==> src/rtl/bmp280_frame_asm.sv <==
// BMP280 burst assembler: collects calibration (0x88, 24 B) and measurement (0xF7, 6 B)
// register bursts in a shadow buffer and commits them to the PIO outputs on a single edge.
module bmp280_frame_asm #(
    parameter int TIMEOUT_CYCLES = 5000,
    parameter int TO_W           = 13
) (
    input  logic        clk_clk,
    input  logic        reset_reset,
    input  logic        frame_start,
    input  logic        frame_type,
    input  logic        byte_valid,
    input  logic [7:0]  byte_data,
    output logic [15:0] dig_t1_export,
    output logic [15:0] dig_t2_export,
    output logic [15:0] dig_t3_export,
    output logic [15:0] dig_p1_export,
    output logic [15:0] dig_p2_export,
    output logic [15:0] dig_p3_export,
    output logic [15:0] dig_p4_export,
    output logic [15:0] dig_p5_export,
    output logic [15:0] dig_p6_export,
    output logic [15:0] dig_p7_export,
    output logic [15:0] dig_p8_export,
    output logic [15:0] dig_p9_export,
    output logic [23:0] adc_t_export,
    output logic [23:0] adc_p_export,
    output logic        end_o_export,
    output logic        cal_valid,
    output logic        frame_err,
    output logic [1:0]  state_dbg_o
);

    typedef enum logic [1:0] {
        ST_IDLE = 2'd0,
        ST_CAL  = 2'd1,
        ST_MEAS = 2'd2
    } state_t;

    localparam logic [TO_W-1:0] TO_LAST = TO_W'(TIMEOUT_CYCLES - 1);

    state_t            state_q;
    logic [4:0]        idx_q;
    logic [TO_W-1:0]   to_q;
    logic [7:0]        shadow_q [24];
    logic [15:0]       dig_q [12];
    logic [23:0]       adc_t_q;
    logic [23:0]       adc_p_q;
    logic              end_q;
    logic              cal_valid_q;
    logic              err_q;

    logic [TO_W-1:0]   to_d;
    logic [4:0]        last_idx_d;

    always_comb begin
        to_d       = to_q + 1'b1;
        last_idx_d = (state_q == ST_MEAS) ? 5'd5 : 5'd23;
    end

    always_ff @(posedge clk_clk) begin
        if (reset_reset) begin
            state_q     <= ST_IDLE;
            idx_q       <= 5'd0;
            to_q        <= '0;
            adc_t_q     <= 24'd0;
            adc_p_q     <= 24'd0;
            end_q       <= 1'b0;
            cal_valid_q <= 1'b0;
            err_q       <= 1'b0;
            for (int k = 0; k < 12; k++) dig_q[k] <= 16'd0;
        end else begin
            err_q <= 1'b0;
            // A new burst always wins, including over a coincident final byte.
            if (frame_start) begin
                if (state_q != ST_IDLE) err_q <= 1'b1;
                state_q <= frame_type ? ST_MEAS : ST_CAL;
                idx_q   <= 5'd0;
                to_q    <= '0;
                if (frame_type) end_q <= 1'b0;
            end else if (state_q == ST_IDLE) begin
                if (byte_valid) err_q <= 1'b1;
            end else if (byte_valid) begin
                shadow_q[idx_q] <= byte_data;
                idx_q           <= idx_q + 5'd1;
                to_q            <= '0;
                if (idx_q == last_idx_d) begin
                    state_q <= ST_IDLE;
                    if (state_q == ST_CAL) begin
                        for (int k = 0; k < 11; k++)
                            dig_q[k] <= {shadow_q[2*k+1], shadow_q[2*k]};
                        dig_q[11]   <= {byte_data, shadow_q[22]};
                        cal_valid_q <= 1'b1;
                    end else begin
                        adc_p_q <= {4'h0, shadow_q[0], shadow_q[1], shadow_q[2][7:4]};
                        adc_t_q <= {4'h0, shadow_q[3], shadow_q[4], byte_data[7:4]};
                        end_q   <= 1'b1;
                    end
                end
            end else if (to_q == TO_LAST) begin
                state_q <= ST_IDLE;
                to_q    <= '0;
                err_q   <= 1'b1;
            end else begin
                to_q <= to_d;
            end
        end
    end

    assign dig_t1_export = dig_q[0];
    assign dig_t2_export = dig_q[1];
    assign dig_t3_export = dig_q[2];
    assign dig_p1_export = dig_q[3];
    assign dig_p2_export = dig_q[4];
    assign dig_p3_export = dig_q[5];
    assign dig_p4_export = dig_q[6];
    assign dig_p5_export = dig_q[7];
    assign dig_p6_export = dig_q[8];
    assign dig_p7_export = dig_q[9];
    assign dig_p8_export = dig_q[10];
    assign dig_p9_export = dig_q[11];
    assign adc_t_export  = adc_t_q;
    assign adc_p_export  = adc_p_q;
    assign end_o_export  = end_q;
    assign cal_valid     = cal_valid_q;
    assign frame_err     = err_q;
    assign state_dbg_o   = state_q;

endmodule

==> config.mk <==
export PLATFORM = ihp-sg13g2
export DESIGN_NAME = bmp280_frame_asm
export DESIGN_NICKNAME = d
export VERILOG_FILES = /design/src/rtl/bmp280_frame_asm.sv
export SDC_FILE = /design/constraint.sdc
export NUM_CORES = 1
export LEC_CHECK = 0
export BUFFER_PORTS_ARGS = -buffer_cell sg13g2_buf_2
export CAP_MARGIN = 20
export CORE_MARGIN = 22
export CORE_UTILIZATION = 62
export CTS_CLUSTER_SIZE = 8
export DETAILED_ROUTE_END_ITERATION = 6
export PLACE_DENSITY = 0.88
export REMOVE_ABC_BUFFERS = 1
export SLEW_MARGIN = 20
export SYNTH_ARGS = -nofsm -noshare
export SYNTH_HDL_FRONTEND = slang
export SYNTH_SLANG_ARGS = --single-unit
==> constraint.sdc <==
create_clock -name clk_clk -period 1.7 [get_ports clk_clk]
set_input_delay 0.085 -clock clk_clk [delete_from_list [all_inputs] [get_ports clk_clk]]
set_output_delay 0.085 -clock clk_clk [all_outputs]
set_load 0.005 [all_outputs]
==> flow_summary.toml, run 1 <==
[sta]
drv_fanout = 0
rsz0062_at_grt = "false"
hold_slack_ps = 36.6
relSlewSlack_pct = 81.5
fin_skew_ps = 10.1
setup_viol = 0
slew_violations = 0
setup-tns-final_ps = 0
fin_crit_ps = 1570
worst_pin_slew_ps = 463
fmax_mhz = 636
fin_crit_sh_pct = 92.5
final-hold-violation-count = 0

[floorplanning]
dieArea_mm2 = 0.0788
start_util_pct = 62.7
die_height_um = 281
coreArea_mm2 = 0.0555
rows = 62
dieWidth_um = 281
pin_count = 258
nWellTaps = 0

[route]
dr.first_iter.drc_count = 771
ant_nets = 0
viasPerCell = 5.56
firstDrtPassIters = 4
wl_per_cell_um = 28.6
dr_total_vias = 13500
drc = 0
routed_wirelength_um = 69300

[worst_setup_path]
r2r_setup_slack_ps = 140
worstPathArrival_ps = 1770
path_max_fanout = 8
cp_slowest_cell = "dlygate4sd3_1"
rr_worst_depth = 6
start_kind = "primary input"
r2r-start = "idx_q[3]"
path_buf_inv = 6
worstReg2RegEnd = "adc_p_export[1]"
worstSetupPathType = "in -> reg"
critPathTopFamily = "buffers and inverters"
setup.worst_path.end_class = "flop"
crit_chain = "dlygate4sd3_1 -> buf_2 -> or2_2 -> nor4_2 -> buf_4 -> buf_2 -> buf_2 -> buf_1 -> nand3_1 -> o21ai_1"
path_common_cell = "buf_2"
critical-path-max-stage-delay_ps = 390
critPathRequiredTime_ps = 1900

[cts]
cts_setup_buffers = 0
cts_tree = "done"
cts.sinks = 439
path_clk_slew_ps = 30
htree_levels = 3
cts_made_buffers = 64
cts_buffer_depth = 3
clk_latency_ps = 340
root_buffer = "buf_8"

[logic_synthesis]
synth_cell_type_count = 36
synth_common_cells = "439 x dfrbpq_1, 225 x mux2_1, 205 x nand3_1, 204 x o21ai_1, 196 x inv_1"
syn_area_mm2 = 0.0347
yosysTopAreaCell = "dfrbpq_1"
yosysWarnings = 1
synthFlopType = "dfrbpq_1"
synth_top_cells_by_area = "dfrbpq_1 62%, mux2_1 12%, nand3_1 5.4%"
ys_seq_area_share_pct = 61.9
syn_inst = 1632
yosysTopAreaCellShare_pct = 61.9
avgSynthCellArea_um2 = 21.3
synth-seq-cells = 439
yosys.cell_count.top_type = "dfrbpq_1"

[layout]
antenna_cells = 0
regArea_mm2 = 0.0215
drive_gt1_share_pct = 14.6
areaGrowthSynthToFinish_pct = 21.4
fin_area_mm2 = 0.0422
nets = 2440
multi_input_comb_area_mm2 = 0.00979
fillers = 2037

[min_path]
min-delay-start = "byte_data[1]"
hold_end = "shadow_q[14][1]"
min-delay-path-class = "in -> reg"
hold_depth = 2

[placement]
gp_congestion = 0.516
port_buffers = 249
placedInstanceArea_mm2 = 0.0393
dp_hpwl_um = 52400

[global_routing]
grt_pass1_wl_um = 104000
antenna_found_initial = 0
grt_pass1_vias = 14100
grt_use_total_pct = 11.3
grt_max_degree = 9
grt-ovfl-total = 0

[power_and_ir_drop]
leakagePower_nw = 1150
powerDensity_mw_per_mm2 = 537
ir_drop_v = 0.00907

[outcome]
outcome = "completed"

[flow_run]
maxCapViolations = 0
[state kept, by name, summed over array words and instances (netlist names)]
register,count
adc_p_export,20
adc_t_export,20
cal_valid,1
dig_q,192
end_o_export,1
frame_err,1
idx_q,5
shadow_q,184
state_dbg_o,2
to_q,13
[metrics by stage]
| stage | cells | power, mW | worst slack [ps] | util, % |
|---|---|---|---|---|
| 6_report | 2427 | 22.6 | 127 | 76.1 |
| 5_1_grt | 2427 | 23.1 | 8.41 | 76.1 |
| 4_1_cts | 2427 | 22.6 | 16.4 | 76.0 |
| 3_5_place_dp | 2356 | 14.7 | 89.5 | 70.9 |
| 3_3_place_gp | 2354 | 14.7 | 186 | 70.9 |
| 2_1_floorplan | 1922 | 14.5 | -6910 | - |
[power by group]
part / internal [mW] / switching [mW]
Combinational: 0.133 / 0.329
Clock: 5.14 / 2.86
Sequential: 14.1 / 0.0615
[how the worst max path moves through the flow]
stage,start,slack (ps),to,cells after the start
after floorplan,idx_q[1],-6910,cal_valid,3
after global placement,idx_q[1],190,shadow_q[15][7],6
after detailed placement,reset_reset,90,dig_q[0][31],9
after CTS,frame_start,20,dig_q[2][61],10
after global routing,idx_q[1],8,shadow_q[15][1],6
final,frame_start,130,dig_q[0][31],10
[logic make-up (layout without fill, tap and decap cells)]
family,count (synthesis),in the layout,share of synthesized area (%)
and+or+nand+nor,385,385,10.1
muxes,225,225,11.7
other,2,447,0.0418
AOI/OAI and AO/OA,218,218,5.74
xor gates and xnor gates,12,12,0.501
DFF,439,439,61.9
buffers and inverters,351,701,9.92
[worst register-to-register path, delay by kind of cell (launching register included)]
family / cells / stage delay [ps]
buf+inv: 2 / 380
flops: 1 / 240
simple gates: 3 / 620
mux: 1 / 210
[area by class of cell]
class / count / share of cell area [%]
sequential: 439 / 51.0
multi-input combinational: 840 / 23.2
timing repair buffer: 439 / 9.06
tie: 447 / 7.69
clock buffer: 65 / 6.52
inverter: 196 / 2.53
clock inverter: 1 / 0.0129
[cells in the final DEF (no fill, tap or decap), types with 3 or more instances in the layout]
cell and count:
buf_1 151, buf_2 277, a21o_1 5, a21oi_1 9
nand2b_1 3, dfrbpq_1 439, nor2_1 25, nand3_1 205
xnor2_1 7, mux2_1 225, nor4_1 4, xor2_1 5
nand2_1 20, tielo 8, buf_8 14, or3_1 6
inv_1 197, o21ai_1 204, nor3_1 7, and3_1 4
nand4_1 6, or2_1 5, dlygate4sd3_1 5, buf_16 56
nor2b_1 87, tiehi 439
[per-layer routing]
layer | vias to the layer above | wire length [um] | global-route usage [%]
Metal5 | - | 5 | 0
Metal4 | 2 | 2360 | 0.265
Metal3 | 368 | 29100 | 17.1
Metal2 | 6239 | 37800 | 29.3
Metal1 | 6886 | - | -
[what timing repair did]
item                                    in CTS  in global routing
endpoints found under the setup margin       0                 23
gates resized for setup                      0                  4
hold buffers                                 5                  0
endpoints found under the hold margin        8                  0
(Power assumes the default switching activity.)
==> run 2, diff against run 1 <==
CORE_UTILIZATION = 45   (was 62)
PLACE_DENSITY = 0.67   (was 0.88)
==> flow_summary.toml, run 2 (synthesis results as in run 1) <==
[floorplanning]
die_height_um = 322
nWellTaps = 0
dieArea_mm2 = 0.104
coreArea_mm2 = 0.0766
start_util_pct = 45.4
dieWidth_um = 322
pin_count = 258
rows = 73

[sta]
rsz0062_at_grt = "false"
worst_pin_slew_ps = 367
fin_crit_ps = 1560
fmax_mhz = 641
fin_skew_ps = 7.60
fin_crit_sh_pct = 91.8
relSlewSlack_pct = 85.3
setup_viol = 0
drv_fanout = 0
final-hold-violation-count = 0
slew_violations = 0
hold_slack_ps = 62.1
setup-tns-final_ps = 0

[power_and_ir_drop]
powerDensity_mw_per_mm2 = 546
ir_drop_v = 0.0114
leakagePower_nw = 2390

[cts]
clk_latency_ps = 290
cts_tree = "done"
cts_setup_buffers = 0
htree_levels = 3
cts.sinks = 439
root_buffer = "buf_16"
cts_buffer_depth = 3
path_clk_slew_ps = 30
cts_made_buffers = 64

[global_routing]
grt_use_total_pct = 8.32
grt_pass1_vias = 13700
grt-ovfl-total = 0
grt_max_degree = 9
grt_pass1_wl_um = 99900
antenna_found_initial = 0

[layout]
multi_input_comb_area_mm2 = 0.00978
antenna_cells = 0
fin_area_mm2 = 0.0423
largest_reg_flops = 192
largest-register = "dig_q"
largestRegisters = "dig_q (192), shadow_q (184)"
final_cell_mix = "439 x dfrbpq_1, 439 x tiehi, 264 x buf_2, 225 x mux2_1, 205 x nand3_1"
fillers = 4036
areaGrowthSynthToFinish_pct = 21.8
layout.cells.non_filler = 2427
nets = 2440
drive_gt1_share_pct = 14.3
regArea_mm2 = 0.0215

[worst_setup_path]
start_kind = "flop"
setup.worst_path.end_class = "flop"
worstSetupPathType = "reg -> reg"
path_max_fanout = 8
critPathRequiredTime_ps = 1860
worstPathArrival_ps = 1730

[route]
route.metal4.wl_um = 805
wl_metal2_um = 34300
routed_wirelength_um = 66700
viasPerCell = 5.21
firstDrtPassIters = 4
wl_per_cell_um = 27.5
dr_total_vias = 12600
ant_nets = 0
wl_metal3_um = 31600
dr.first_iter.drc_count = 510
drc = 0

[flow_run]
maxCapViolations = 0

[placement]
gp_congestion = 0.535
dp_cells = 2360
port_buffers = 249
placedInstanceArea_mm2 = 0.0394
dp_hpwl_um = 52000

[outcome]
outcome = "completed"

[min_path]
min-delay-path-class = "in -> reg"
run 2: changes by cell type in the layout (fill, tap and decap cells not counted), sizes merged:
| cell | previous run | this run |
|---|---|---|
| dlygate4sd3 | 5 | 1 |
| buf | 499 | 503 |
run 2: critical path, stage by stage, from the launching register on:
cell and delay (ps):
dfrbpq_1 230, buf_1 140, nor2_2 100, nor4_2 330, nand2_1 430, mux2_1 210
run 2: layout make-up:
cell class,instances,share of cell area (%)
Inverter,196,2.52
Multi-Input combinational cell,840,23.1
Tie cell,447,7.66
Clock inverter,1,0.0129
Sequential cell,439,50.8
Clock buffer,65,6.97
Timing Repair Buffer,439,8.93
run 2: path summary, 6_finish.rpt:
kind,startpoint,to,slack [ps],cells after the start
worst min register to register,shadow_q[13][1],dig_q[1][41],290,2
worst min-delay path,byte_data[6],dig_q[2][62],60,3
worst max register to register,state_dbg_o[1],shadow_q[3][4],140,5
worst max-delay path,state_dbg_o[1],shadow_q[3][4],140,5
run 2: per-stage QoR:
stage | setup WS [ps] | util, % | power [mW]
2_1_floorplan | -6910 | - | 14.5
3_3_place_gp | 88.3 | 51.4 | 14.7
3_5_place_dp | 81.5 | 51.4 | 14.7
4_1_cts | 57.0 | 55.3 | 23.2
5_1_grt | 10.3 | 55.3 | 23.6
6_report | 139 | 55.3 | 23.1
run 2: timing repair:
item	4_1_cts	5_1_grt
endpoints found under the setup margin	0	8
hold buffers	1	0
gates resized for setup	0	1
hold endpoints to repair	2	0
run 2: where the power goes:
part	switching [mW]	total [mW]	internal (mW)
clock	2.96	8.52	5.56
sequential	0.0632	14.2	14.1
combinational	0.309	0.437	0.127
run 2: per-layer routing:
layer   GRT usage, %  share of wire [%]  up-vias
Metal1             -                  -     6875
Metal4         0.186                1.2        0
Metal5             0                  0        -
Metal3          14.1                 47      126
Metal2          19.5                 51     5635
==> run 3, diff against run 2 <==
ABC_AREA = 0   (was default)
RECOVER_POWER = 50   (was default)
==> flow_summary.toml, run 3 (synthesis results as in run 1) <==
[floorplanning]
rows = 73
dieArea_mm2 = 0.104
pin_count = 258
dieWidth_um = 322
nWellTaps = 0
start_util_pct = 45.4
coreArea_mm2 = 0.0766
die_height_um = 322

[worst_setup_path]
critPathRequiredTime_ps = 1860
r2r-start = "idx_q[3]"
setup.worst_path.end_class = "flop"
rr_worst_depth = 6
path_max_fanout = 8
worstPathArrival_ps = 1730
worstReg2RegEnd = "adc_t_export[12]"
worstSetupPathType = "reg -> reg"
start_kind = "flop"
r2r_setup_slack_ps = 130

[global_routing]
grt_max_degree = 9
antenna_found_initial = 0
grt_use_total_pct = 8.32
grt_pass1_wl_um = 99900
grt_pass1_vias = 13700
grt-ovfl-total = 0

[placement]
place_ws_ps = 81.5
dp_cells = 2360
dp_hpwl_um = 52000
gp_congestion = 0.535
port_buffers = 249

[sta]
rsz0062_at_grt = "false"
relSlewSlack_pct = 85.4
setup_viol = 0
fin_crit_sh_pct = 92.2
finalWorstSetupSlack_ps = 133
final-hold-violation-count = 0
worst_pin_slew_ps = 367
slew_violations = 0
fin_crit_ps = 1570
fin_skew_ps = 7.56
setup-tns-final_ps = 0
fmax_mhz = 638
drv_fanout = 0

[route]
wl_metal3_um = 31500
routed_wirelength_um = 66600
dr_total_vias = 12700
wl_per_cell_um = 27.4
viasPerCell = 5.21
route.metal4.wl_um = 1020
dr.first_iter.drc_count = 499
ant_nets = 0
wl_metal2_um = 34000
firstDrtPassIters = 4
drc = 0

[power_and_ir_drop]
p_comb_share_pct = 1.9
leakagePower_nw = 2380
clkPwrFrac_pct = 36.8
p_int_mw = 19.8
pwr-share-seq_pct = 61.3
switching_share_pct = 14.4
ir_drop_v = 0.0114
p_sw_mw = 3.33
powerDensity_mw_per_mm2 = 552

[cts]
cts_tree = "done"
cts_buffer_depth = 3
cts_made_buffers = 64
clk_latency_ps = 290
root_buffer = "buf_16"
htree_levels = 3
cts.sinks = 439
path_clk_slew_ps = 20

[min_path]
min-delay-path-class = "in -> reg"
min-delay-start = "byte_data[6]"
hold_depth = 3
hold_end = "dig_q[2][62]"

[outcome]
outcome = "completed"

[layout]
fillers = 4152
regArea_mm2 = 0.0215
layout.cells.non_filler = 2427
areaGrowthSynthToFinish_pct = 20.5
largest_reg_flops = 192
drive_gt1_share_pct = 4.20
largestRegisters = "dig_q (192), shadow_q (184)"
multi_input_comb_area_mm2 = 0.00977
post-route-util_pct = 54.7
antenna_cells = 0
final_cell_mix = "439 x dfrbpq_1, 439 x tiehi, 406 x buf_1, 225 x mux2_1, 205 x nand3_1"
nets = 2440
largest-register = "dig_q"

[flow_run]
maxCapViolations = 0
run 3: cell types whose count changed in the layout (fill, tap and decap cells not counted):
cell,before,now
buf_2,264,22
nor3_1,7,8
nor3_2,1,0
buf_4,8,7
buf_1,163,406
run 3: worst max-delay path, stage by stage, from the launching register on:
cell	delay (ps)
dfrbpq_1	230
nand2b_2	170
nor3_1	210
and3_1	220
buf_1	200
buf_2	210
mux2_1	190
run 3: how the worst max path moves through the flow:
| stage | cells past startpoint | slack [ps] | end | startpoint |
|---|---|---|---|---|
| 2_1_floorplan | 3 | -6910 | cal_valid | idx_q[1] |
| 3_3_place_gp | 6 | 90 | shadow_q[15][1] | state_dbg_o[1] |
| 4_1_cts | 6 | 60 | shadow_q[15][0] | state_dbg_o[1] |
| 5_1_grt | 7 | 10 | dig_q[0][61] | state_dbg_o[0] |
| 6_report | 6 | 130 | adc_t_export[12] | idx_q[3] |
| 3_5_place_dp | 6 | 80 | shadow_q[15][0] | state_dbg_o[1] |
run 3: power by group through the flow:
stage | sequential, mW | clock [mW] | combinational, mW
global route | 14.2 | 8.96 | 0.497
detailed placement | 14.3 | 0 | 0.422
finish | 14.2 | 8.52 | 0.436
global placement | 14.3 | 0 | 0.417
CTS | 14.2 | 8.61 | 0.425
floorplan | 14.3 | 0 | 0.234
run 3: layer usage:
| layer | part of all wire (%) | track usage (%) | vias up |
|---|---|---|---|
| Metal1 | - | - | 6878 |
| Metal2 | 51 | 19.5 | 5649 |
| Metal3 | 47 | 14.1 | 123 |
| Metal4 | 1.5 | 0.186 | 0 |
| Metal5 | 0 | 0 | - |
run 3: final cells by class:
class,count,share of cell area (%)
flip-flops and latches,439,51.4
inverters,196,2.55
multi-input cells,840,23.3
repair buffers,439,7.96
clock buffers,65,7.04
clock inverters,1,0.0130
tie cells,447,7.75
run 3: stage by stage:
step	total power, mW	area [um^2]	hold slack [ps]
floorplan	14.5	35600	138
global placement	14.7	39400	272
detailed placement	14.7	39400	277
CTS	23.2	42300	16.9
global route	23.6	41900	29.1
finish	23.1	41900	63.9
run 3: timing repair:
action,4_1_cts,5_1_grt
hold buffers,1,0
endpoints found under the hold margin,2,0
resized for setup,0,1
setup buffers,0,0
setup endpoints to repair,0,8
